### config.mk
export PLATFORM = ihp-sg13g2
export DESIGN_NAME = axil_write_master
export DESIGN_NICKNAME = d
export VERILOG_FILES = /design/src/rtl/axil_write_master.sv
export SDC_FILE = /design/constraint.sdc
export NUM_CORES = 1
export LEC_CHECK = 0
export ABC_CLOCK_PERIOD_IN_PS = 2200
export BUFFER_PORTS_ARGS = -buffer_cell sg13g2_buf_2
export CAP_MARGIN = 40
export CORE_MARGIN = 20
export CORE_UTILIZATION = 52
export DETAILED_ROUTE_END_ITERATION = 8
export PLACE_DENSITY = 0.79
export SETUP_SLACK_MARGIN = 0.1
export SYNTH_ARGS = -nofsm -noshare
export SYNTH_HDL_FRONTEND = slang
export SYNTH_SLANG_ARGS = --single-unit
### constraint.sdc
create_clock -name clk -period 2.2 [get_ports clk]
set_input_delay 0.11 -clock clk [delete_from_list [all_inputs] [get_ports clk]]
set_output_delay 0.11 -clock clk [all_outputs]
set_load 0.03 [all_outputs]
### src/rtl/axil_write_master.sv
`default_nettype none
// ============================================================================
// axil_write_master: FIFO-buffers dealigner beats and issues one AXI4-Lite
// write per beat to consecutive word addresses. Option: AXIL_SKIP_ZERO_STRB_EN
// Revision: 1.0
// ============================================================================
module axil_write_master #(
    parameter int FIFO_DEPTH = 8
) (
    input  logic        clk,
    input  logic        rst,
    input  logic        start,
    input  logic [31:0] start_addr,
    input  logic        in_valid,
    input  logic [31:0] in_data,
    input  logic [3:0]  in_strb,
    input  logic        in_last,
    output logic        busy,
    output logic        done,
    output logic        resp_err,
    output logic        overflow,
    output logic [31:0] m_awaddr,
    output logic [2:0]  m_awprot,
    output logic        m_awvalid,
    input  logic        m_awready,
    output logic [31:0] m_wdata,
    output logic [3:0]  m_wstrb,
    output logic        m_wvalid,
    input  logic        m_wready,
    input  logic [1:0]  m_bresp,
    input  logic        m_bvalid,
    output logic        m_bready
);
    localparam int AW = $clog2(FIFO_DEPTH);

    typedef enum logic [1:0] {
        IDLE      = 2'd0,
        WAIT      = 2'd1,
        ADDR_DATA = 2'd2,
        RESP      = 2'd3
    } state_t;

    state_t      state;
    logic [36:0] fifo_mem [FIFO_DEPTH];
    logic [AW:0] wr_ptr;
    logic [AW:0] rd_ptr;
    logic [31:0] addr;
    logic        last_seen;
    logic        beat_last;

    logic        empty;
    logic        full;
    logic        start_ok;
    logic        pop;
    logic        push;
    logic        drop;
    logic [36:0] head;
    logic        skip_beat;
    logic        aw_fire;
    logic        w_fire;
    logic        aw_ok;
    logic        w_ok;

    assign empty    = (wr_ptr == rd_ptr);
    assign full     = (wr_ptr[AW] != rd_ptr[AW]) && (wr_ptr[AW-1:0] == rd_ptr[AW-1:0]);
    assign start_ok = start && (state != ADDR_DATA) && (state != RESP);
    assign pop      = (state == WAIT) && !empty && !start_ok;
    // A full FIFO still accepts a beat when the head leaves on the same edge.
    assign push     = in_valid && busy && (!full || pop) && !start_ok;
    assign drop     = in_valid && busy && full && !pop && !start_ok;
    assign head     = fifo_mem[rd_ptr[AW-1:0]];

`ifdef AXIL_SKIP_ZERO_STRB_EN
    assign skip_beat = (head[4:1] == 4'b0000);
`else
    assign skip_beat = 1'b0;
`endif

    assign aw_fire  = m_awvalid && m_awready;
    assign w_fire   = m_wvalid && m_wready;
    assign aw_ok    = !m_awvalid || m_awready;
    assign w_ok     = !m_wvalid || m_wready;

    assign m_awaddr = addr;
    assign m_awprot = 3'b000;

    always_ff @(posedge clk) begin
        if (push) begin
            fifo_mem[wr_ptr[AW-1:0]] <= {in_data, in_strb, in_last};
        end
    end

    always_ff @(posedge clk or posedge rst) begin
        if (rst) begin
            state     <= IDLE;
            wr_ptr    <= '0;
            rd_ptr    <= '0;
            addr      <= 32'd0;
            last_seen <= 1'b0;
            beat_last <= 1'b0;
            busy      <= 1'b0;
            done      <= 1'b0;
            resp_err  <= 1'b0;
            overflow  <= 1'b0;
            m_awvalid <= 1'b0;
            m_wvalid  <= 1'b0;
            m_wdata   <= 32'd0;
            m_wstrb   <= 4'd0;
            m_bready  <= 1'b0;
        end else begin
            done <= 1'b0;
            if (push) wr_ptr <= wr_ptr + {{AW{1'b0}}, 1'b1};
            if (pop)  rd_ptr <= rd_ptr + {{AW{1'b0}}, 1'b1};
            if (drop) begin
                overflow <= 1'b1;
                // A dropped final beat must still let the transfer terminate.
                if (in_last) last_seen <= 1'b1;
            end

            if (start_ok) begin
                addr      <= start_addr & 32'hFFFF_FFFC;
                rd_ptr    <= wr_ptr;
                resp_err  <= 1'b0;
                overflow  <= 1'b0;
                last_seen <= 1'b0;
                busy      <= 1'b1;
                state     <= WAIT;
            end else begin
                case (state)
                    IDLE: ;
                    WAIT: begin
                        if (!empty) begin
                            m_wdata   <= head[36:5];
                            m_wstrb   <= head[4:1];
                            beat_last <= head[0];
                            if (skip_beat) begin
                                if (head[0]) begin
                                    done  <= 1'b1;
                                    busy  <= 1'b0;
                                    state <= IDLE;
                                end else begin
                                    addr <= addr + 32'd4;
                                end
                            end else begin
                                m_awvalid <= 1'b1;
                                m_wvalid  <= 1'b1;
                                state     <= ADDR_DATA;
                            end
                        end else if (last_seen) begin
                            done  <= 1'b1;
                            busy  <= 1'b0;
                            state <= IDLE;
                        end
                    end
                    ADDR_DATA: begin
                        if (aw_fire) m_awvalid <= 1'b0;
                        if (w_fire)  m_wvalid  <= 1'b0;
                        if (aw_ok && w_ok) begin
                            m_bready <= 1'b1;
                            state    <= RESP;
                        end
                    end
                    RESP: begin
                        if (m_bvalid && m_bready) begin
                            m_bready <= 1'b0;
                            if (m_bresp != 2'b00) resp_err <= 1'b1;
                            if (beat_last) begin
                                done  <= 1'b1;
                                busy  <= 1'b0;
                                state <= IDLE;
                            end else begin
                                addr  <= addr + 32'd4;
                                state <= WAIT;
                            end
                        end
                    end
                    default: state <= IDLE;
                endcase
            end
        end
    end
endmodule
`default_nettype wire

==> reports/qor.yml <==
hpwl_mm: 41.6
period_needed_ns: 1.89
clkLatencyLatePin_ns: 0.32
path_common_cell: "buf_2"
cts_sinks: 381
hold_viol: 0
wire_per_inst_um: 30.7
slew_headroom_pct: 80.6
port_buffers: 148
min_path_type: "in2reg"
p_comb_share_pct: 27.3
drive_gt1_share_pct: 12.8
path_delay_family: "buffers and inverters"
cts_hold_buf: 30
gp_congestion: 0.548
fin_area_mm2: 0.0382
status: "complete, no violations"
n_tap_cell: 0
globalRouteTotalUtil_pct: 8.59
switching_share_pct: 23.3
n_antenna_cell: 0
synth-seq-cells: 381
core.rowCount: 65
grt_max_degree: 9
maxCapViolCount: 0
cts_buffers: 57
end_kind: "flip-flop"
switchingPower_w: 0.00665
worstPathRequired_ns: 2.40
cp_num_buf_inv: 4
worstMarginPinSlew_ns: 0.485
start_util_pct: 53.2
crit_path_top_delay_cell: "nor4_2"
arrival_ns: 2.09
path_clk_slew_ns: 0.03
ios: 156
via_count: 11100
yosys-top-cells-area: "dfrbpq_1 (57%), mux2_1 (17%), mux4_1 (8.6%), a21oi_1 (2.6%), buf_16 (1.9%)"
drt_drc_violations_left: 0
synth_area_leader_cell: "dfrbpq_1"
synth.avg_cell_area_um2: 25.0
drv_fanout: 0
critPathMaxFanout: 8
p_per_area_mw_per_mm2: 747
leakage_nw: 1750
synthToLayoutAreaGrowth_pct: 16.7
grt_pass1_vias: 12100
setup_viol: 0
die_h_um: 291
grt_pass1_wl_mm: 87.0
seqPwrFrac_pct: 53.8
die_w_um: 291
synth_top_area_share_pct: 57.0
worstSetupPathType: "reg2reg"
root_buffer: "buf_8"
synth.distinct_cells: 34
drt-pass1-iter-count: 4
first_iter_violations: 472
final_antenna_net_count: 0
finalClockSkew_ns: 0.0127
via_per_inst: 5.99
vdd_drop_max_mv: 11.1
fin_tns_setup_ns: 0
max_freq_mhz: 529
critPathMaxStageDelay_ns: 0.34
antenna_found_initial: 0
seq_area_frac_synth_pct: 57.0
final.setup.worst_slack_ns: 0.308
holdWs_ns: 0.0336
overflow: 0
dpl_cell_area_mm2: 0.0353
slew_violations: 0
die_area_mm2: 0.0847
clockBufferDepth: 3
wirelength_mm: 56.7
cts_htree_levels: 3
synth_ff_type: "dfrbpq_1"
ys_warn_count: 1
fin_crit_sh_pct: 86.0
cts_setup_buffers: 0
nNetsFinal: 1924
p_int_w: 0.0219
cts.repair.resized: 0
cp-start-kind: "flip-flop"
cts_tree: "done"
grt_setup_unrepaired: "false"
crit_chain: "xnor2_1 -> nand3_1 -> o21ai_1 -> buf_2 -> buf_1 -> nor4_2 -> buf_8 -> buf_2 -> mux2_1"
syn_area_mm2: 0.0328
syn_inst: 1308
core-area_mm2: 0.0616
totalPowerFinal_w: 0.0286
dp_slack_ns: 0.277
p_clk_share_pct: 19.0
placed cells by master, fill, tap and decap left out:
cell type and instances:
buf_4 2, or2_1 1, tielo 5, nand3b_1 2, nand3_1 31, a21oi_1 94
nand2b_1 7, and2_1 9, buf_2 164, nand2_1 36, mux4_1 74, or3_2 1
o21ai_1 33, or4_2 3, dlygate4sd3_1 30, nor2b_1 39, mux2_1 299, buf_8 11
a21o_1 5, nor3_1 8, nand4_1 20, inv_1 23, a22oi_1 7, buf_1 121
and3_1 2, dfrbpq_1 381, nor4_2 6, nor3_2 2, buf_16 48, xor2_1 8
or3_1 4, nor2_1 60, xnor2_1 9, tiehi 296, and4_1 4
worst register-to-register path, delay by kind of cell (launching register included):
family,cells,stage delay (ns)
AOI/OAI and AO/OA,1,0.08
xor gates and xnor gates,1,0.14
buffers and inverters,4,0.64
DFF,1,0.30
muxes,1,0.20
and+or+nand+nor,2,0.42
synthesized netlist by cell type, types with 6 or more instances:
cell type  count
dfrbpq_1     381
mux2_1       299
a21oi_1       94
buf_1         76
mux4_1        74
nor2_1        60
nor2b_1       39
nand2_1       36
o21ai_1       33
nand3_1       31
buf_8         25
inv_1         23
nand4_1       20
buf_2         18
buf_16        14
and2_1         9
xnor2_1        9
nor3_1         8
xor2_1         8
a22oi_1        7
nand2b_1       7
nor4_2         6
cell families (layout without fill, tap and decap cells):
kind of cell    Yosys count  count (layout)  synth area share [%]
buf+inv                 161             399                  6.52
simple gates            235             235                  6.60
compound gates          139             139                  3.94
mux                     373             373                  25.2
other cells               2             301                0.0443
xor+xnor                 17              17                 0.753
flops                   381             381                  57.0
state kept, by name (all words and copies together), names as in the netlist, 2 cells and up:
signal,cells
m_awaddr,30
rd_ptr,4
fifo_mem,296
m_wdata,32
wr_ptr,4
state,2
m_wstrb,4
through the flow:
step	util, %	std cells
floorplan	-	1607
global placement	57.4	1757
detailed placement	57.4	1757
CTS	62.1	1845
global route	62.1	1845
finish	62.1	1845
power groups by stage:
stage	clock network (W)	logic, W	registers [W]
floorplan	0	0.00598	0.0155
global placement	0	0.00758	0.0153
detailed placement	0	0.00776	0.0155
CTS	0.00547	0.00787	0.0154
global route	0.00568	0.00843	0.0156
finish	0.00542	0.00779	0.0154
metal layers:
layer	track usage [%]	share of wire [%]	routed length, µm	up-vias
Metal1	-	-	-	5832
Metal2	20.8	54	30400	5102
Metal3	14.2	45	25700	111
Metal4	0.00506	0.91	517	6
Metal5	0	0.058	33	-
final cells by class:
| class | instances | area [µm²] |
|---|---|---|
| clock buffers | 58 | 2410 |
| fillers | 2823 | 23300 |
| inverters | 23 | 125 |
| multi-input cells | 764 | 11900 |
| flip-flops and latches | 381 | 18700 |
| tie cells | 301 | 2180 |
| repair buffers | 318 | 2910 |
worst paths after layout:
check                           start         endpoint  slack [ns]  cells after the start
max                         rd_ptr[0]  fifo_mem[6][30]        0.31                      9
min                        in_strb[2]   fifo_mem[3][3]        0.03                      2
max reg2reg                 rd_ptr[0]  fifo_mem[6][30]        0.31                      9
min reg2reg                 wr_ptr[3]        wr_ptr[3]        0.29                      1
max in group asynchronous         rst      m_wdata[11]        1.32                      5
min in group asynchronous         rst     m_awaddr[31]        0.21                      2
(Power assumes the default switching activity.)
